### src/rtl/adc_avg_ctrl.sv
// ADC averaging front-end: on each trigger edge it collects 2^LOG2_AVG samples,
// then emits their (optionally rounded) mean with a one-cycle ready strobe.
module adc_avg_ctrl #(
  parameter int DATA_W      = 12,
  parameter int LOG2_AVG    = 3,
  parameter int SIGNED_MODE = 1,
  parameter int ROUND_EN    = 1,
  parameter int TIMEOUT     = 255
) (
  input  logic              clk_i,
  input  logic              reset_i,
  input  logic              syncro_i,
  output logic              adc_data_req_o,
  input  logic              adc_data_rdy_i,
  input  logic [DATA_W-1:0] adc_data_i,
  output logic [DATA_W-1:0] data_o,
  output logic              data_rdy_o,
  output logic              busy_o,
  output logic              overrun_o,
  output logic              timeout_o
);

  localparam int ACC_W  = DATA_W + LOG2_AVG;
  localparam int CNT_W  = LOG2_AVG + 1;
  localparam int WD_W   = $clog2(TIMEOUT + 1);
  localparam int RND_SH = (LOG2_AVG > 0) ? LOG2_AVG - 1 : 0;

  localparam logic [CNT_W-1:0] LAST_CNT = CNT_W'((1 << LOG2_AVG) - 1);
  localparam logic [WD_W-1:0]  WD_LAST  = WD_W'(TIMEOUT - 1);
  localparam logic [ACC_W-1:0] RND_ADD  =
    (ROUND_EN != 0 && LOG2_AVG > 0) ? (ACC_W'(1) << RND_SH) : '0;

  typedef enum logic [1:0] {
    S_IDLE = 2'd0,
    S_ACQ  = 2'd1,
    S_DONE = 2'd2
  } state_t;

  state_t            r_state;
  logic              r_sync1;
  logic              r_sync2;
  logic              r_sync3;
  logic              r_start;
  logic [ACC_W-1:0]  r_acc;
  logic [CNT_W-1:0]  r_cnt;
  logic [WD_W-1:0]   r_wd;
  logic              r_req;
  logic              r_rdy;
  logic              r_busy;
  logic              r_ovr;
  logic              r_tmo;
  logic [DATA_W-1:0] r_data;

  logic [ACC_W-1:0]  w_sample_ext;
  logic [ACC_W-1:0]  w_sum;
  logic [DATA_W-1:0] w_avg;

  // Widen the sample to accumulator width according to the arithmetic mode.
  generate
    if (LOG2_AVG == 0) begin : g_ext_none
      assign w_sample_ext = adc_data_i;
    end else if (SIGNED_MODE != 0) begin : g_ext_sign
      assign w_sample_ext = {{LOG2_AVG{adc_data_i[DATA_W-1]}}, adc_data_i};
    end else begin : g_ext_zero
      assign w_sample_ext = {{LOG2_AVG{1'b0}}, adc_data_i};
    end
  endgenerate

  assign w_sum = r_acc + RND_ADD;

  generate
    if (SIGNED_MODE != 0) begin : g_shift_arith
      logic signed [ACC_W-1:0] w_sum_s;
      assign w_sum_s = $signed(w_sum);
      assign w_avg   = DATA_W'(w_sum_s >>> LOG2_AVG);
    end else begin : g_shift_logic
      assign w_avg = DATA_W'(w_sum >> LOG2_AVG);
    end
  endgenerate

  // Two-flop synchroniser followed by a registered rising-edge detector.
  always_ff @(posedge clk_i) begin
    if (reset_i) begin
      r_sync1 <= 1'b0;
      r_sync2 <= 1'b0;
      r_sync3 <= 1'b0;
      r_start <= 1'b0;
    end else begin
      r_sync1 <= syncro_i;
      r_sync2 <= r_sync1;
      r_sync3 <= r_sync2;
      r_start <= r_sync2 & ~r_sync3;
    end
  end

  always_ff @(posedge clk_i) begin
    if (reset_i) begin
      r_state <= S_IDLE;
      r_acc   <= '0;
      r_cnt   <= '0;
      r_wd    <= '0;
      r_req   <= 1'b0;
      r_rdy   <= 1'b0;
      r_busy  <= 1'b0;
      r_ovr   <= 1'b0;
      r_tmo   <= 1'b0;
      r_data  <= '0;
    end else begin
      r_rdy <= 1'b0;
      r_ovr <= 1'b0;
      case (r_state)
        S_IDLE: begin
          if (r_start) begin
            r_state <= S_ACQ;
            r_acc   <= '0;
            r_cnt   <= '0;
            r_wd    <= '0;
            r_tmo   <= 1'b0;
            r_req   <= 1'b1;
            r_busy  <= 1'b1;
          end else begin
            r_busy <= 1'b0;
          end
        end
        S_ACQ: begin
          if (r_start) begin
            r_ovr <= 1'b1;
          end
          if (adc_data_rdy_i) begin
            r_acc <= r_acc + w_sample_ext;
            r_cnt <= r_cnt + 1'b1;
            r_wd  <= '0;
            if (r_cnt == LAST_CNT) begin
              r_state <= S_DONE;
              r_req   <= 1'b0;
            end
          end else if (r_wd == WD_LAST) begin
            // Sample source went quiet: abandon without touching data_o.
            r_state <= S_IDLE;
            r_req   <= 1'b0;
            r_busy  <= 1'b0;
            r_tmo   <= 1'b1;
          end else begin
            r_wd <= r_wd + 1'b1;
          end
        end
        S_DONE: begin
          if (r_start) begin
            r_ovr <= 1'b1;
          end
          // busy stays high through the strobe cycle and drops from IDLE.
          r_data  <= w_avg;
          r_rdy   <= 1'b1;
          r_state <= S_IDLE;
        end
        default: begin
          r_state <= S_IDLE;
          r_req   <= 1'b0;
          r_busy  <= 1'b0;
        end
      endcase
    end
  end

  assign adc_data_req_o = r_req;
  assign data_o         = r_data;
  assign data_rdy_o     = r_rdy;
  assign busy_o         = r_busy;
  assign overrun_o      = r_ovr;
  assign timeout_o      = r_tmo;

endmodule
### config.mk
export PLATFORM = ihp-sg13g2
export DESIGN_NAME = adc_avg_ctrl
export DESIGN_NICKNAME = d
export VERILOG_FILES = /design/src/rtl/adc_avg_ctrl.sv
export SDC_FILE = /design/constraint.sdc
export NUM_CORES = 1
export LEC_CHECK = 0
export BUFFER_PORTS_ARGS = -buffer_cell sg13g2_buf_2
export CAP_MARGIN = 20
export CORE_ASPECT_RATIO = 0.9
export CORE_MARGIN = 24
export CORE_UTILIZATION = 40
export DETAILED_ROUTE_END_ITERATION = 8
export MAX_ROUTING_LAYER = Metal4
export PLACE_DENSITY = 0.66
export RECOVER_POWER = 50
export SLEW_MARGIN = 15
export SYNTH_ARGS = -nofsm -noshare
export SYNTH_HDL_FRONTEND = slang
export SYNTH_SLANG_ARGS = --single-unit
### constraint.sdc
create_clock -name clk_i -period 1.5 [get_ports clk_i]
set_input_delay 0.3 -clock clk_i [delete_from_list [all_inputs] [get_ports clk_i]]
set_output_delay 0.3 -clock clk_i [all_outputs]
set_load 0.05 [all_outputs]
**Yosys cells after proc, flatten, opt, wreduce, memory -nomap -nowiden**

Cells that the tools add are included.
Widths: inputs -> output; s select.

- Add/sub/neg operators: 4
- Multiply operators: 0
- Divide/modulo/power cells: 0
- Order comparisons: 0
- Equal/unequal tests: 11
- Shift operators: 0
- Multiplexer cells: 28
- Bitwise gates (word level): 4
- Reductions and logical operators: 10

Operators by type and width:

| cell | count |
|---|---|
| $mux 15 | 2 |
| $pmux 15 s2 | 1 |
| $mux 8 | 3 |
| $pmux 8 s2 | 1 |
| $add 15x15->15 | 1 |
| $add 15x3->15 const B | 1 |
| $reduce_and 3->1 | 4 |
| $mux 1 | 10 |
| $ne 3x3->1 const B | 3 |
| $add 8x1->8 const B | 1 |
| $eq 8x8->1 const B | 1 |
| $mux 2 | 4 |
| $mux 4 | 2 |
| $ne 2x2->1 const B | 4 |
| $pmux 4 s2 | 1 |
| $reduce_and 4->1 | 2 |
| $pmux 1 s3 | 2 |
| $add 4x1->4 const B | 1 |
| $eq 4x3->1 const B | 1 |
| $pmux 2 s2 | 1 |
| $reduce_or 2->1 | 2 |
| $not 1->1 | 3 |
| $eq 2x1->1 const B | 1 |
| $eq 2x2->1 const B | 1 |
| 4 further kinds | 4 |

- Register bits after elaboration: 50
- Latch bits: 0
- RAM bits: 0
- Bits in read-only memories: 0
- Output and inout bits: 17
- Memories: 0

**Depth between registers and ports, before layout**

Gate-level depths: netlist (run 1).

- Depth after elaboration: 4
- Gate-level depth with buffers: 10
- Depth with buffers taken out: 9

**Least setup slack after synthesis (run 1)**

No wires, ideal clock.

- Path kind: input-to-reg
- Start point: in adc_data_i[1]
- End point: reg r_acc[13]
- Arrival: 1,457 ps
- Slack: -78 ps
- Stages: 9
- Buffers on the path: 0
- Cell sequence: a22oi_1 -> o21ai_1 -> a21o_2 -> a21oi_2 -> nor4_2 -> o21ai_1 -> mux2_1 -> or4_1 -> nand3_1

- Longest elaborated chain between the ends: 3

Ends and longest elaborated chain:

| what | RTL line | text |
|---|---|---|
| start: declaration | 15 | `input logic [DATA_W-1:0] adc_data_i,` |
| $add 15x15->15 | 130 | `r_acc <= r_acc + w_sample_ext;` |
| $mux 15 | 129 | `if (adc_data_rdy_i) begin` |
| $pmux 15 s2 | 111 | `case (r_state)` |
| end signal: assignment | 130 |  |
| end: declaration | 44 | `logic [ACC_W-1:0] r_acc;` |

No other way between the ends. The select of a mux whose other input is x is not followed.
A chain may end at the register's enable or synchronous reset.

**Final worst setup path (run 1)**

- Start point: reg r_acc[6]
- End point: reg r_acc[11]

- Longest elaborated chain between the ends: 3

Ends and longest elaborated chain:

| what | RTL line |
|---|---|
| $add 15x15->15 | 130 |
| $mux 15 | 129 |
| $pmux 15 s2 | 111 |

No other way between the ends. The select of a mux whose other input is x is not followed.

==> results of run 1 <==
final timing paths:
path / startpoint / endpoint / slack, ps / cells past startpoint
setup / recovery: r_acc[6]$_SDFFE_PP0P_ / r_acc[11]$_SDFFE_PP0P_ / -50 / 11
hold / removal: syncro_i / r_sync1$_SDFF_PP0_ / 220 / 2
setup reg to reg: r_acc[6]$_SDFFE_PP0P_ / r_acc[11]$_SDFFE_PP0P_ / -50 / 11
hold reg to reg: r_sync3$_SDFF_PP0_ / r_start$_SDFF_PP0_ / 230 / 1
sequential cells by signal, indices dropped and copies added, names as in the netlist, 2 cells and up:
register	cells
r_wd	8
r_state	2
r_acc	15
data_o	12
r_cnt	4
routing by layer:
layer | global-route usage | part of all wire | vias to the layer above
Metal5 | - | 0 | -
Metal4 | 0 | 0.013 | 0
Metal3 | 0.0827 | 0.44 | 20
Metal2 | 0.128 | 0.54 | 1263
Metal1 | - | - | 1568
logic make-up after synthesis:
kind of cell / count (synthesis)
other: 1
xor gates and xnor gates: 28
muxes: 4
AOI/OAI and AO/OA: 84
and+or+nand+nor: 172
DFF: 50
buffers and inverters: 32
cell usage in the layout (no fill, tap or decap), drive strengths merged, types with 3 or more instances in the layout:
master,synthesis,final
nor2b,12,12
nor2,47,47
nor4,4,4
or4,4,4
nor3,16,16
nand4,7,7
inv,14,20
o21ai,35,35
xor2,13,13
a22oi,7,7
nand3b,7,7
or2,4,4
a221oi,6,6
dfrbpq,50,50
and2,4,4
and3,3,3
nand2,42,42
buf,18,112
a21o,5,5
mux2,4,4
a21oi,31,31
nand3,17,17
tiehi,1,50
xnor2,15,15
nand2b,4,4
stage by stage:
stage	power (mW)	util	hold slack, ps	area, µm²	setup slack (ps)
after floorplan	1.95	-	214	5920	-77.7
final	2.54	0.512	219	6720	-47.0
after global placement	2.01	0.495	218	6490	-223
after global routing	2.62	0.512	194	6720	-142
after detailed placement	2.02	0.495	220	6490	-253
after CTS	2.56	0.512	201	6720	-33.0
final cells by class:
| cell class | count | area [µm²] | area share |
|---|---|---|---|
| multi-input combinational | 288 | 2860 | 0.426 |
| sequential | 50 | 2450 | 0.365 |
| timing repair buffer | 103 | 797 | 0.119 |
| tie | 50 | 363 | 0.0540 |
| clock buffer | 9 | 131 | 0.0194 |
| inverter | 14 | 76.2 | 0.0113 |
| clock inverter | 6 | 32.7 | 0.00486 |
timing repair:
| item | 4_1_cts | 5_1_grt |
|---|---|---|
| pin swaps | 11 | 16 |
| setup buffers | 5 | 3 |
| endpoints found under the setup margin | 7 | 20 |
| gates resized for setup | 6 | 7 |
power breakdown:
part | internal (mW) | total (mW) | switching (mW)
registers | 1.82 | 1.82 | 0.00803
clock network | 0.234 | 0.541 | 0.307
logic | 0.0606 | 0.170 | 0.109
total | 2.11 | 2.54 | 0.424
==> results_dict.tcl, run 1 <==
set metrics [dict create \
    status "finished, violations left" \
    violations "setup timing" \
    synth.top_cells.by_count "50 x dfrbpq_1, 47 x nor2_1, 41 x nand2_1, 35 x o21ai_1, 30 x a21oi_1" \
    synthDistinctLibCells 35 \
    ir_drop_mv 5.99 \
    cpMostUsedCell "nand3_1" \
    num_vias 2851 \
    dieHeight_um 160 \
    ys_warn_count 1 \
    cts-root-buf "buf_4" \
    grt_max_degree 9 \
    setup.worst_path.start_class "flop" \
    drive_above_1_share 0.0981 \
    post-route-period-util 1.03 \
    grt_pass1_wl_mm 16.9 \
    drtPass1Iterations 4 \
    synth_comb_area_leader "simple AND/OR/NAND/NOR gates" \
    grt_pass1_vias 2905 \
    cts_buffer_depth 2 \
    fmax_ghz 0.646 \
    place_inst 498 \
    drt-initial-drc-count 168 \
    synthSimpleGateAreaFrac 0.272 \
    cp.arrival_ps 1670 \
    synth_top_area_cell "dfrbpq_1" \
    cts_hold_buf 0 \
    syn_inst 371 \
    cp_top_family "simple AND/OR/NAND/NOR gates" \
    core_um2 13100 \
    fp.dieW_um 172 \
    cts.sinks 50 \
    crit_fanout 4 \
    cts_buffers 9 \
    htree_num_levels 3 \
    clk_latency_ps 230 \
    drv_cap 0 \
    antenna_left 0 \
    synth_area_leaders "dfrbpq_1 44%, nor2_1 6.1%, o21ai_1 5.7%, nand2_1 5.4%, a21oi_1 4.9%" \
    p_per_area_nw_per_um2 377 \
    synthFlopType "dfrbpq_1" \
    post-route-min-period_ps 1550 \
    slew_viol_final 0 \
    area_growth_pct 20.8 \
    portBuffers 32 \
    crit_buf_inv 2 \
    post-dp-hpwl_mm 8.13 \
    syn_area_um2 5560 \
    report.final.hold_viol_count 0 \
    nFillCells 810 \
    leakage_nw 414 \
    clock_skew_ps 8.14 \
    syn_avg_cell_area_um2 15.0 \
    drv_fanout 0 \
    relSlewSlack 0.882 \
    drt-total-wl_mm 10.4 \
    boundaryPins 33 \
    path_clk_slew_ps 60 \
    tap_cells 0 \
    endpoint_kind "flop" \
    cp_cell_sequence "nand2_2 > a21oi_1 > nand3_1 > a21o_2 > nor4_2 > o21ai_1 > buf_2 > buf_1 > xor2_1 > or4_1 > nand3_1" \
    ys_seq_area_frac 0.440 \
    synth_compound_area_frac 0.150 \
    tightest_slew_ps 295 \
    setup_ws_ps -47.0 \
    grt_usage 0.0710 \
    overflow 0 \
    rows 28 \
    cts_tree "done" \
    critPathMaxStageDelay_ps 210 \
    tns_ps -92.5 \
    worstHoldPathType "input pin to flop" \
    final_nets 532 \
    instances_no_fill 520 \
    worstPathRequired_ps 1620 \
    synthMuxAreaShare 0.0131 \
    metal4WireLength_um 136 \
    wl_metal2_mm 5.65 \
    rsz0062_at_grt "yes" \
    path_class "flop to flop" \
    route.metal3.wl_mm 4.60 \
    place_congestion 0.575 \
    wl_per_cell_um 20.0 \
    synth_xor_area_frac 0.0731 \
    synth-seq-cells 50 \
    antenna_found_initial 0 \
    n_antenna_cell 0 \
    drc 0 \
    netlist.area_leader.share 0.440 \
    yosysMostFrequentCell "dfrbpq_1" \
    dieArea_um2 27500 \
    slowest_stage "dfrbpq_1" \
    viasPerCell 5.48 \
    finalSetupViolations 4 \
    initial_utilization 0.424 \
]
No activity file was read; power rests on OpenSTA's default activity.
==> inputs of run 2 (changes only) <==
--- a/config.mk
+++ b/config.mk
@@ -5,10 +5,11 @@
 export SDC_FILE = /design/constraint.sdc
 export NUM_CORES = 1
 export LEC_CHECK = 0
+export ABC_AREA = 1
 export BUFFER_PORTS_ARGS = -buffer_cell sg13g2_buf_2
 export CAP_MARGIN = 20
 export CORE_ASPECT_RATIO = 0.9
-export CORE_MARGIN = 24
+export CORE_MARGIN = 35
 export CORE_UTILIZATION = 40
 export DETAILED_ROUTE_END_ITERATION = 8
 export MAX_ROUTING_LAYER = Metal4
==> results_dict.tcl, run 2 <==
set metrics [dict create \
    status "finished, violations left" \
    violations "setup timing" \
    dieArea_um2 33100 \
    p_sw_frac 0.162 \
    top_layer "Metal4" \
    synth_area_leaders "dfrbpq_1 49%, a21oi_1 11%, nand2_1 8.1%, o21ai_1 5.1%, inv_1 4.3%" \
    drc 0 \
    final_common_cell "buf_1" \
    cp.arrival_ps 1750 \
    cts.sinks 50 \
    netlist.area_leader.share 0.489 \
    drv_fanout 0 \
    dieHeight_um 176 \
    most-common-layout-cells "88 x buf_1, 58 x a21oi_1, 54 x nand2_1, 50 x tiehi, 48 x dfrbpq_1" \
    largest-register "r_acc" \
    path_class "flop to flop" \
    p_int_mw 2.10 \
    place_congestion 0.598 \
    switchingPower_mw 0.404 \
    grt_usage 0.0555 \
    crit_fanout 2 \
    htree_num_levels 3 \
    report.final.hold_viol_count 0 \
    route.metal3.wl_mm 4.22 \
    tap_cells 0 \
    grt_pass1_wl_mm 15.7 \
    place_inst 477 \
    cts-root-buf "buf_4" \
    rows 27 \
    slew_viol_final 0 \
    instances_no_fill 511 \
    p_total_mw 2.50 \
    syn_avg_cell_area_um2 14.3 \
    synth-seq-cells 50 \
    largest_register_ffs 15 \
    drtPass1Iterations 4 \
    drt-initial-drc-count 89 \
    syn_inst 351 \
    regArea_um2 2450 \
    synthDistinctLibCells 22 \
    wl_per_cell_um 18.7 \
    power.share.sequential 0.727 \
    critPathMaxStageDelay_ps 200 \
    nFillCells 737 \
    antenna_left 0 \
    metal4WireLength_um 194 \
    drv_cap 0 \
    drive_above_1_share 0.0881 \
    fmax_ghz 0.610 \
    setup.worst_path.start_class "flop" \
    synth_top_area_cell "dfrbpq_1" \
    final_nets 523 \
    ir_drop_mv 6.60 \
    final_util 0.522 \
    drt-total-wl_mm 9.57 \
    post-route-period-util 1.09 \
    core_um2 12000 \
    clock_skew_ps 6.73 \
    multi_input_area_um2 2290 \
    grt_max_degree 9 \
    endpoint_kind "flop" \
    ys_seq_area_frac 0.489 \
    area_growth_pct 25.2 \
    leakage_nw 374 \
    num_vias 2567 \
    initial_utilization 0.417 \
    syn_area_um2 5010 \
    tightest_slew_ps 361 \
    post-route-min-period_ps 1640 \
    clk_latency_ps 240 \
    p_clk_frac 0.216 \
    slowest_stage "dfrbpq_2" \
    yosysMostFrequentCell "a21oi_1" \
    post-dp-hpwl_mm 7.56 \
    fp.dieW_um 188 \
    combPwrFrac 0.057 \
    synthFlopType "dfrbpq_1" \
    cts_buffers 9 \
    n_antenna_cell 0 \
    relSlewSlack 0.856 \
    antenna_found_initial 0 \
    path_clk_slew_ps 50 \
    cts_tree "done" \
    cpMostUsedCell "nand2_2" \
    rsz0062_at_grt "yes" \
    cp_cell_sequence "nand2_2 > o21ai_1 > nand2_2 > nand2_2 > nand2_2 > nand2_2 > nand2_2 > nand2_2 > nand2_2 > nand2_2 > nand3_1 > nand2_2 > nand2_2 > nand2_1 > nand2b_1 > nand2b_1 > nand3_1 > nand3_1 > nand3_1 > a21oi_1" \
    viasPerCell 5.02 \
    cts_buffer_depth 2 \
    cts_hold_buf 0 \
    worstHoldPathType "input pin to flop" \
    finalSetupViolations 8 \
    p_per_area_nw_per_um2 399 \
    boundaryPins 33 \
    grt_pass1_vias 2680 \
    overflow 0 \
    wl_metal2_mm 5.16 \
    setup_ws_ps -140 \
    worstPathRequired_ps 1610 \
    ys_warn_count 1 \
    portBuffers 32 \
    synth.top_cells.by_count "58 x a21oi_1, 56 x nand2_1, 50 x dfrbpq_1, 40 x inv_1, 28 x o21ai_1" \
]
-- run 2: area by class of cell --
class | count | area share
Clock buffer | 9 | 0.0208
Multi-Input combinational cell | 252 | 0.365
Inverter | 40 | 0.0347
Timing Repair Buffer | 104 | 0.125
Sequential cell | 50 | 0.391
Tie cell | 50 | 0.0579
Clock inverter | 6 | 0.00521
-- run 2: per-layer routing --
| layer | track usage | vias up |
|---|---|---|
| Metal5 | - | - |
| Metal4 | 0.00171 | 0 |
| Metal3 | 0.0639 | 22 |
| Metal1 | - | 1455 |
| Metal2 | 0.0984 | 1090 |
-- run 2: critical path, delay by kind of cell, from the launching register on --
| kind | cells | cell delay (ps) |
|---|---|---|
| compound gates | 2 | 210 |
| flops | 1 | 200 |
| simple gates | 18 | 1110 |
-- run 2: repair_timing --
item | in CTS | in global routing
gates resized for setup | 5 | 1
endpoints found under the setup margin | 7 | 13
pin swaps | 4 | 6
gates cloned | 0 | 0
setup buffers | 25 | 2
-- run 2: path summary, 6_finish.rpt --
kind	from	end	slack [ps]	cells after the start
max	r_acc[0]$_SDFFE_PP0P_	r_acc[13]$_SDFFE_PP0P_	-140	20
min	syncro_i	r_sync1$_SDFF_PP0_	220	2
max reg2reg	r_acc[0]$_SDFFE_PP0P_	r_acc[13]$_SDFFE_PP0P_	-140	20
min reg2reg	r_sync3$_SDFF_PP0_	r_start$_SDFF_PP0_	240	1
-- run 2: power groups by stage --
| stage | Combinational, mW | Sequential [mW] | Clock (mW) |
|---|---|---|---|
| finish | 0.143 | 1.82 | 0.541 |
| global route | 0.162 | 1.81 | 0.611 |
| CTS | 0.142 | 1.82 | 0.565 |
| detailed placement | 0.137 | 1.84 | 0 |
| global placement | 0.134 | 1.84 | 0 |
| floorplan | 0.0844 | 1.85 | 0 |
-- run 2: cells by family (layout without fill, tap and decap cells) --
family	count (synthesis)	in the layout	share of synthesized area
and+or+nand+nor	147	147	0.245
AOI/OAI and AO/OA	89	89	0.163
DFF	50	50	0.489
buffers and inverters	48	159	0.0551
xor gates and xnor gates	16	16	0.0464
other	1	50	0.00145
-- run 2: through the flow --
stage | worst slack, ps | hold slack [ps] | TNS [ps] | instance area (µm²)
floorplan | -216 | 221 | -702 | 5360
CTS | -124 | 205 | -718 | 6340
global placement | -237 | 227 | -1170 | 5990
global route | -319 | 198 | -2440 | 6270
finish | -140 | 217 | -621 | 6270
detailed placement | -288 | 226 | -1410 | 5990
